==> config.mk <==
export PLATFORM = asap7
export DESIGN_NAME = updown_counter_mm
export DESIGN_NICKNAME = d
export VERILOG_FILES = /design/src/rtl/updown_pkg.sv /design/src/rtl/updown_next_calc.sv /design/src/rtl/updown_counter_mm.sv
export SDC_FILE = /design/constraint.sdc
export NUM_CORES = 1
export LEC_CHECK = 0
export ABC_CLOCK_PERIOD_IN_PS = 345
export BUFFER_PORTS_ARGS = -buffer_cell BUFx2_ASAP7_75t_R
export CORE_ASPECT_RATIO = 1.5
export CORE_MARGIN = 2
export CORE_UTILIZATION = 25
export CORNER = BC
export DETAILED_ROUTE_END_ITERATION = 16
export REMOVE_ABC_BUFFERS = 1
export SLEW_MARGIN = 0
export SYNTH_ARGS = -nofsm -noshare
export SYNTH_HDL_FRONTEND = slang
export SYNTH_SLANG_ARGS = --single-unit
==> constraint.sdc <==
# times in ps, capacitances in fF
create_clock -name clk -period 345 [get_ports clk]
set_input_delay 69 -clock clk [delete_from_list [all_inputs] [get_ports clk]]
set_output_delay 69 -clock clk [all_outputs]
set_load 1 [all_outputs]
==> src/rtl/updown_pkg.sv <==
// Shared mode encodings and helpers for the multi-mode up/down counter.
package updown_pkg;

    localparam logic [1:0] MODE_WRAP   = 2'd0;
    localparam logic [1:0] MODE_SAT    = 2'd1;
    localparam logic [1:0] MODE_BOUNCE = 2'd2;
    localparam logic [1:0] MODE_HOLD   = 2'd3;

    function automatic logic [31:0] clamp(
        input logic [31:0] v,
        input logic [31:0] lo,
        input logic [31:0] hi
    );
        if (v < lo)
            return lo;
        else if (v > hi)
            return hi;
        else
            return v;
    endfunction

endpackage

==> src/rtl/updown_next_calc.sv <==
// Combinational next-value / next-direction logic for one enabled count cycle.
module updown_next_calc
    import updown_pkg::*;
#(
    parameter int unsigned WIDTH   = 8,
    parameter int unsigned STEP_W  = 4,
    parameter int unsigned MIN_VAL = 0,
    parameter int unsigned MAX_VAL = 255
) (
    input  logic [WIDTH-1:0] y,
    input  logic [WIDTH:0]   s,
    input  logic             d,
    input  logic [1:0]       mode,
    output logic [WIDTH-1:0] next_y,
    output logic             next_dir,
    output logic             ovf_n,
    output logic             unf_n
);

    localparam int unsigned AW = WIDTH + STEP_W + 1;
    localparam logic [AW-1:0] MIN_A = AW'(MIN_VAL);
    localparam logic [AW-1:0] MAX_A = AW'(MAX_VAL);

    logic [AW-1:0] ye;
    logic [AW-1:0] se;
    logic [AW-1:0] sum;
    logic [AW-1:0] lo_s;

    assign ye   = AW'(y);
    assign se   = AW'(s);
    assign sum  = ye + se;
    // Down-direction tests compare y against MIN+s so nothing goes negative.
    assign lo_s = MIN_A + se;

    always_comb begin
        next_y   = y;
        next_dir = d;
        ovf_n    = 1'b0;
        unf_n    = 1'b0;
        if (se != '0) begin
            case (mode)
                MODE_WRAP: begin
                    if (d) begin
                        if (sum > MAX_A) begin
                            next_y = WIDTH'(MIN_A + sum - MAX_A - AW'(1));
                            ovf_n  = 1'b1;
                        end else begin
                            next_y = WIDTH'(sum);
                        end
                    end else begin
                        if (ye < lo_s) begin
                            next_y = WIDTH'(MAX_A + AW'(1) + ye - MIN_A - se);
                            unf_n  = 1'b1;
                        end else begin
                            next_y = WIDTH'(ye - se);
                        end
                    end
                end
                MODE_SAT: begin
                    if (d) begin
                        if (sum >= MAX_A) begin
                            next_y = WIDTH'(MAX_A);
                            ovf_n  = (sum > MAX_A);
                        end else begin
                            next_y = WIDTH'(sum);
                        end
                    end else begin
                        if (ye <= lo_s) begin
                            next_y = WIDTH'(MIN_A);
                            unf_n  = (ye < lo_s);
                        end else begin
                            next_y = WIDTH'(ye - se);
                        end
                    end
                end
                MODE_BOUNCE: begin
                    if (d) begin
                        if (sum >= MAX_A) begin
                            next_y   = WIDTH'(MAX_A);
                            next_dir = 1'b0;
                            ovf_n    = 1'b1;
                        end else begin
                            next_y = WIDTH'(sum);
                        end
                    end else begin
                        if (ye <= lo_s) begin
                            next_y   = WIDTH'(MIN_A);
                            next_dir = 1'b1;
                            unf_n    = 1'b1;
                        end else begin
                            next_y = WIDTH'(ye - se);
                        end
                    end
                end
                default: begin
                    next_y   = y;
                    next_dir = d;
                end
            endcase
        end
    end

endmodule

==> src/rtl/updown_counter_mm.sv <==
// Multi-mode windowed up/down counter: wrap, saturate, bounce and hold,
// with clamped synchronous load and registered boundary pulses.
module updown_counter_mm
    import updown_pkg::*;
#(
    parameter int unsigned WIDTH     = 8,
    parameter int unsigned MIN_VAL   = 0,
    parameter int unsigned MAX_VAL   = (1 << WIDTH) - 1,
    parameter int unsigned RESET_VAL = MIN_VAL,
    parameter int unsigned STEP_W    = 4
) (
    input  logic              clk,
    input  logic              reset_n,
    input  logic              en,
    input  logic              dir,
    input  logic [1:0]        mode,
    input  logic [STEP_W-1:0] step,
    input  logic              load,
    input  logic [WIDTH-1:0]  load_val,
    output logic [WIDTH-1:0]  y,
    output logic              cur_dir,
    output logic              tc,
    output logic              ovf,
    output logic              unf,
    output logic              load_clip
);

    localparam int unsigned AW = WIDTH + STEP_W + 1;
    localparam logic [AW-1:0]    RANGE_A = AW'(MAX_VAL - MIN_VAL + 1);
    localparam logic [WIDTH-1:0] MIN_W   = WIDTH'(MIN_VAL);
    localparam logic [WIDTH-1:0] MAX_W   = WIDTH'(MAX_VAL);

    logic [WIDTH-1:0] y_q, y_d;
    logic             dir_q, dir_d;
    logic             ovf_q, ovf_d;
    logic             unf_q, unf_d;
    logic             clip_q, clip_d;

    logic [AW-1:0]    step_a;
    logic [WIDTH:0]   s;
    logic             d;
    logic [WIDTH-1:0] calc_y;
    logic             calc_dir;
    logic             calc_ovf;
    logic             calc_unf;

    // Bounce and hold run on the stored direction; dir only matters at load.
    assign d      = (mode == MODE_BOUNCE || mode == MODE_HOLD) ? dir_q : dir;
    assign step_a = AW'(step);
    assign s      = (step_a > RANGE_A) ? (WIDTH+1)'(RANGE_A)
                                       : step_a[WIDTH:0];

    updown_next_calc #(
        .WIDTH   (WIDTH),
        .STEP_W  (STEP_W),
        .MIN_VAL (MIN_VAL),
        .MAX_VAL (MAX_VAL)
    ) u_calc (
        .y        (y_q),
        .s        (s),
        .d        (d),
        .mode     (mode),
        .next_y   (calc_y),
        .next_dir (calc_dir),
        .ovf_n    (calc_ovf),
        .unf_n    (calc_unf)
    );

    always_comb begin
        y_d    = y_q;
        dir_d  = dir_q;
        ovf_d  = 1'b0;
        unf_d  = 1'b0;
        clip_d = 1'b0;
        if (load) begin
            y_d    = WIDTH'(clamp(32'(load_val), 32'(MIN_VAL), 32'(MAX_VAL)));
            dir_d  = dir;
            clip_d = (load_val < MIN_W) || (load_val > MAX_W);
        end else if (en) begin
            y_d   = calc_y;
            dir_d = calc_dir;
            ovf_d = calc_ovf;
            unf_d = calc_unf;
        end
    end

    always_ff @(posedge clk or posedge reset_n) begin
        if (reset_n) begin
            y_q    <= WIDTH'(RESET_VAL);
            dir_q  <= 1'b1;
            ovf_q  <= 1'b0;
            unf_q  <= 1'b0;
            clip_q <= 1'b0;
        end else begin
            y_q    <= y_d;
            dir_q  <= dir_d;
            ovf_q  <= ovf_d;
            unf_q  <= unf_d;
            clip_q <= clip_d;
        end
    end

    assign y         = y_q;
    assign cur_dir   = dir_q;
    assign ovf       = ovf_q;
    assign unf       = unf_q;
    assign load_clip = clip_q;
    assign tc        = en && (mode != MODE_HOLD) &&
                       ((d && y_q == MAX_W) || (!d && y_q == MIN_W));

endmodule

==> results of run 1 <==
through the flow:
stage                     setup slack [ps]  cell area [µm²]  cells
after floorplan                       82.0             19.1    155
after global placement                62.6             23.6    264
after detailed placement              61.2             23.6    264
after CTS                             61.9             23.9    268
after global routing                  57.3             23.9    268
final                                 62.4             23.9    268
logic make-up (layout without fill, tap and decap cells):
group,after synthesis,in the layout,synth area share (%)
other,2,12,0.459
xor gates and xnor gates,11,11,9.49
and+or+nand+nor,40,40,20.9
DFF,11,11,21.9
adders and majority gates,8,8,6.35
buffers and inverters,29,60,8.19
AOI/OAI and AO/OA,48,48,32.7
critical path, stage by stage, from the launching register on:
cell,delay [ps]
DFFASRHQNx1,59
OR2x2,31
OR3x1,34
NOR2x1,10
AO32x1,20
AND2x2,15
BUFx2,13
layout by cell type, fill, tap and decap left out, types with 4 or more instances in the layout:
master       netlist  routed
OA21x2             8       8
MAJx2              5       5
XNOR2x2            8       8
NOR2x1             5       5
AND4x1             4       4
OA211x2            5       5
AO221x1            7       7
AO21x1             7       7
AND2x2             8       8
AND3x1             7       7
BUFx2              2      34
INVx1             23      23
OAI21x1            4       4
DFFASRHQNx1       11      11
TIEHIx1            1      11
AOI21x1            4       4
cell usage after synthesis:
master / count / area (µm²)
AOI211x1: 1 / 0.175
OR2x2: 2 / 0.175
OA211x2: 5 / 0.583
DFFASRHQNx1: 11 / 4.17
AOI21x1: 4 / 0.467
FAx1: 2 / 0.408
AO32x1: 1 / 0.117
AND3x1: 7 / 0.612
AOI22x1: 3 / 0.437
AND4x1: 4 / 0.408
BUFx6f: 2 / 0.292
AND2x2: 8 / 0.700
AND2x4: 1 / 0.146
OR4x1: 3 / 0.306
MAJx2: 5 / 0.656
AO221x1: 7 / 1.02
TIEHIx1: 1 / 0.0437
AND5x1: 2 / 0.233
AO31x2: 1 / 0.233
OA222x2: 1 / 0.175
TIELOx1: 1 / 0.0437
XNOR2x1: 3 / 0.525
AND5x2: 1 / 0.292
OA21x2: 8 / 0.816
BUFx2: 2 / 0.146
MAJx3: 1 / 0.146
NAND2x1: 3 / 0.262
NOR2x1: 5 / 0.437
NOR2x2: 1 / 0.146
AO21x1: 7 / 0.612
OAI21x1: 4 / 0.467
AO222x2: 2 / 0.350
INVx2: 2 / 0.117
OA31x2: 3 / 0.656
OR3x1: 3 / 0.262
INVx1: 23 / 1.01
XNOR2x2: 8 / 1.28
AO22x1: 1 / 0.131
state kept, by name, summed over array words and instances, names as in the netlist:
signal	cells
cur_dir	1
y	8
ovf	1
unf	1
final timing paths:
check,cells after the start,slack [ps],start,endpoint
min reg2reg,2,59,cur_dir$_DFFE_PP1P_,cur_dir$_DFFE_PP1P_
min,2,52,reset_n,y[5]$_DFFE_PP0P_
max in group asynchronous,2,256,reset_n,cur_dir$_DFFE_PP1P_
min in group clk,2,54,load_val[4],y[4]$_DFFE_PP0P_
max,6,62,y[5]$_DFFE_PP0P_,tc
max reg2reg,9,66,y[0]$_DFFE_PP0P_,y[1]$_DFFE_PP0P_
power groups by stage:
stage	sequential, W	combinational, W	clock [W]
global route	0.0000568	0.000143	0.0000352
floorplan	0.0000568	0.000109	0
CTS	0.0000561	0.000138	0.0000337
global placement	0.0000572	0.000137	0
finish	0.0000562	0.000138	0.0000334
detailed placement	0.0000571	0.000138	0
routing by layer:
layer,vias to the layer above,routed length (µm)
M1,603,-
M2,896,168
M3,100,266
M4,20,37
M5,0,34
M6,0,0
M7,-,0
final cells by class:
| cell class | count | area [µm²] | area share [%] |
|---|---|---|---|
| Clock buffer | 4 | 0.292 | 1.22 |
| Timing Repair Buffer | 31 | 2.27 | 9.52 |
| Tie cell | 12 | 0.525 | 2.20 |
| Inverter | 25 | 1.12 | 4.70 |
| Sequential cell | 11 | 4.17 | 17.4 |
| Multi-Input combinational cell | 107 | 13.2 | 55.4 |
| Tap cell | 78 | 2.27 | 9.52 |
==> flow_metrics.py, run 1 <==
metrics = {
    "global_route": {
        "grt_pass1_wl_um": 765,
        "grt.total_usage_pct": 3.71,
        "use_m4_pct": 0.962,
        "m3_usage_pct": 8.29,
        "grt_pass1_vias": 1489,
        "busiest_layer": "M3",
        "grt_max_degree": 12,
        "use_m2_pct": 6.72,
        "grt-ovfl-total": 0,
    },
    "layout": {
        "layout-drive-gt1-share_pct": 44.2,
        "nets": 212,
        "antenna_cells": 0,
        "synthToLayoutAreaGrowth_pct": 25.4,
        "fin_util_pct": 32.1,
        "fillers": 381,
    },
    "power_and_ir_drop": {
        "p_leak_nw": 12.0,
        "p_seq_share_pct": 24.7,
        "power.switching_w": 0.0000977,
        "irDropWorstVdd_mv": 1.70,
        "power.internal_w": 0.000129,
        "p_total_w": 0.000227,
        "p_sw_share_pct": 43.0,
        "pwr-share-comb_pct": 60.6,
        "power.density_nw_per_um2": 9500,
        "clkPwrFrac_pct": 14.7,
    },
    "sta": {
        "fin_setup_tns_ps": 0,
        "fin_skew_ps": 1.97,
        "final-max-slew-violation-count": 0,
        "period_minus_slack_ps": 283,
        "rsz0062_at_grt": "no",
        "relSlewSlack_pct": 76.2,
        "max_freq_mhz": 3540,
        "period_share_pct": 81.9,
        "setup_viol": 0,
        "hold_viol": 0,
        "tightest_slew_ps": 76.2,
        "fin_hold_ws_ps": 52.1,
    },
    "yosys": {
        "syn_inst": 149,
        "ys_warn_count": 1,
        "syn_area_um2": 19.1,
        "synth.ff_latch_count": 11,
        "synth.yosys.seq_area_share_pct": 21.9,
        "synth.distinct_cells": 38,
        "syn_avg_cell_area_um2": 0.128,
    },
    "min_path": {
        "hold_path_class": "in2async",
    },
    "critical_path": {
        "cp.arrival_ps": 214,
        "crit_path_start_kind": "flop",
        "cp.required_ps": 276,
        "cp_max_fo": 6,
        "worstSetupPathType": "reg2out",
        "end_kind": "output pin",
    },
    "detailed_routing": {
        "vias": 1619,
        "wirelength_um": 507,
        "routedWlPerCell_um": 1.89,
        "drc": 0,
        "via_per_inst": 6.04,
        "first_iter_violations": 41,
        "drtPass1Iterations": 2,
        "postRouteAntennaNets": 0,
    },
    "cts": {
        "clockRootBuffer": "BUFx2",
        "post-cts-setup-buffers": 0,
        "hold_buffers": 0,
        "cts.sinks": 11,
        "tritoncts": "done",
        "clkLatencyLatePin_ps": 31,
        "clk_pin_slew_worst_paths_ps": 17,
        "clock_path_buffers": 2,
        "htree_levels": 1,
        "cts_resized": 0,
        "cts_buffers": 3,
    },
    "floorplanning": {
        "core_area_um2": 74.5,
        "die_w_um": 11.1,
        "die_h_um": 14.7,
        "dieArea_um2": 163,
        "fp-row-count": 39,
        "io_pins": 32,
        "start_util_pct": 25.6,
    },
    "run_status": {
        "outcome": "finished, final reports clean",
    },
    "placed_design": {
        "place.gp.congestion": 0.526,
        "hpwl_um": 426,
        "io_buffers": 30,
    },
    "job": {
        "maxCapViolations": 0,
    },
}
(Power assumes the default switching activity.)
==> run 2: changes to the inputs <==
--- a/config.mk
+++ b/config.mk
@@ -5,7 +5,7 @@
 export SDC_FILE = /design/constraint.sdc
 export NUM_CORES = 1
 export LEC_CHECK = 0
-export ABC_CLOCK_PERIOD_IN_PS = 345
+export ABC_CLOCK_PERIOD_IN_PS = 250
 export BUFFER_PORTS_ARGS = -buffer_cell BUFx2_ASAP7_75t_R
 export CORE_ASPECT_RATIO = 1.5
 export CORE_MARGIN = 2
==> constraint.sdc (replaced) <==
# times in ps, capacitances in fF
create_clock -name clk -period 250 [get_ports clk]
set_input_delay 50 -clock clk [delete_from_list [all_inputs] [get_ports clk]]
set_output_delay 50 -clock clk [all_outputs]
set_load 1 [all_outputs]
==> run 2 against run 1 <==
Global-route usage rose by 0.15 points. Combinational power rose by 62%. Hold slack got worse by 19 ps. Power rose by 50%. Routed wire length rose by 3.4%. Final cell count rose by 8.2%. Final area rose by 8.4%. Worst setup slack got worse by 58 ps. Count of clock-buffer cells in the layout did not move. Sequential share of layout area fell by 1.4 points. Non-clock buffer count rose by 22. Largest cell class unchanged. Highest routed layer unchanged.
==> flow_metrics.py, run 2 (synthesis results as in run 1) <==
metrics = {
    "critical_path": {
        "cp_max_fo": 4,
        "crit_path_start_kind": "flop",
        "cp.required_ps": 278,
        "critPathBufInv": 3,
        "cp.arrival_ps": 274,
        "cp_top_family": "compound AO/OA/AOI/OAI gates",
        "end_kind": "flop",
        "worstSetupPathType": "reg2reg",
        "cp_cell_sequence": "BUFx3 > AND2x2 > FAx1 > INVx1 > MAJx2 > OA21x2 > AND3x2 > INVx1 > OA21x2 > AO222x2",
        "slowest_stage": "DFFASRHQNx1",
        "crit_path_max_incr_delay_ps": 47,
    },
    "placed_design": {
        "io_buffers": 30,
        "place.gp.congestion": 0.531,
        "placedCellCount": 278,
        "hpwl_um": 448,
    },
    "power_and_ir_drop": {
        "power.density_nw_per_um2": 13200,
        "irDropWorstVdd_mv": 1.93,
        "p_leak_nw": 13.8,
    },
    "global_route": {
        "grt_max_degree": 12,
        "grt.total_usage_pct": 3.86,
        "grt_pass1_vias": 1624,
        "grt-ovfl-total": 0,
        "grt_pass1_wl_um": 801,
    },
    "detailed_routing": {
        "vias": 1636,
        "wirelength_um": 524,
        "routedWlPerCell_um": 1.81,
        "via_per_inst": 5.64,
        "drtPass1Iterations": 3,
        "drc": 0,
        "first_iter_violations": 33,
        "postRouteAntennaNets": 0,
    },
    "cts": {
        "clk_pin_slew_worst_paths_ps": 16,
        "clkLatencyLatePin_ps": 31,
        "cts_buffers": 3,
        "clock_path_buffers": 2,
        "tritoncts": "done",
        "htree_levels": 1,
        "clockRootBuffer": "BUFx2",
        "hold_buffers": 0,
        "cts.sinks": 11,
    },
    "run_status": {
        "outcome": "finished, final reports clean",
    },
    "sta": {
        "period_minus_slack_ps": 246,
        "setup_viol": 0,
        "final-max-slew-violation-count": 0,
        "fin_hold_ws_ps": 32.9,
        "relSlewSlack_pct": 77.6,
        "max_freq_mhz": 4070,
        "hold_viol": 0,
        "period_share_pct": 98.4,
        "tightest_slew_ps": 71.8,
        "fin_skew_ps": 1.96,
    },
    "min_path": {
        "hold_path_class": "in2async",
    },
    "floorplanning": {
        "io_pins": 32,
        "die_h_um": 14.7,
        "start_util_pct": 25.6,
        "fp-row-count": 39,
        "core_area_um2": 74.5,
        "die_w_um": 11.1,
        "dieArea_um2": 163,
    },
    "layout": {
        "layout-drive-gt1-share_pct": 50.9,
        "mostFrequentLayoutCells": "34 x BUFx2, 23 x INVx1, 22 x BUFx3",
        "layoutNonFillerInstCount": 290,
        "nets": 234,
        "synthToLayoutAreaGrowth_pct": 36.0,
        "fillers": 386,
        "antenna_cells": 0,
        "mostFrequentLayoutCell": "BUFx2",
        "largest_reg_flops": 8,
    },
    "job": {
        "maxCapViolations": 0,
    },
}
-- run 2: per-stage QoR --
step	setup TNS (ps)	area [µm²]	total power [W]	setup slack [ps]	util [%]
after global placement	0	24.8	0.000285	0.902	33.3
final	0	25.9	0.000342	4.12	34.8
after global routing	-2.57	25.9	0.000355	-1.17	34.8
after detailed placement	-1.99	24.8	0.000286	-1.08	33.3
after CTS	0	25.3	0.000332	1.74	34.0
after floorplan	-56.0	19.1	0.000229	-13.0	-
-- run 2: path summary, 6_finish.rpt --
kind | from | end | slack [ps] | cells past startpoint
setup / recovery | y[0]$_DFFE_PP0P_ | y[5]$_DFFE_PP0P_ | 4 | 10
hold / removal | reset_n | y[6]$_DFFE_PP0P_ | 33 | 2
setup reg to reg | y[0]$_DFFE_PP0P_ | y[5]$_DFFE_PP0P_ | 4 | 10
hold reg to reg | cur_dir$_DFFE_PP1P_ | cur_dir$_DFFE_PP1P_ | 59 | 2
max in group asynchronous | reset_n | cur_dir$_DFFE_PP1P_ | 183 | 2
min in group clk | load_val[3] | y[3]$_DFFE_PP0P_ | 35 | 2
-- run 2: per-layer routing --
layer  track usage, %  routed length, µm  vias up
M3               9.25                293       85
M5               1.94                 32        0
M6                  0                  0        0
M4              0.986                 36       21
M7                  0                  0        -
M1                  -                  -      646
M2               6.37                161      884
-- run 2: cell type report --
| type | count | area, µm² | share of cell area (%) |
|---|---|---|---|
| sequential | 11 | 4.17 | 16.1 |
| timing repair buffer | 53 | 4.26 | 16.4 |
| inverter | 25 | 1.12 | 4.33 |
| tie | 12 | 0.525 | 2.03 |
| tap | 78 | 2.27 | 8.78 |
| multi-input combinational | 107 | 13.3 | 51.2 |
| clock buffer | 4 | 0.292 | 1.13 |
-- run 2: power by group --
part           total [W]  internal, W  switching, W
logic           0.000223     0.000120      0.000103
clock network  0.0000452    0.0000212     0.0000240
registers      0.0000739    0.0000618     0.0000121
total           0.000342     0.000203      0.000139
-- run 2: repair_timing --
action,in CTS,in global routing
setup buffers,2,6
gates cloned,0,0
pin swaps,2,4
gates resized for setup,1,2
endpoints found under the hold margin,0,0
setup endpoints to repair,1,8
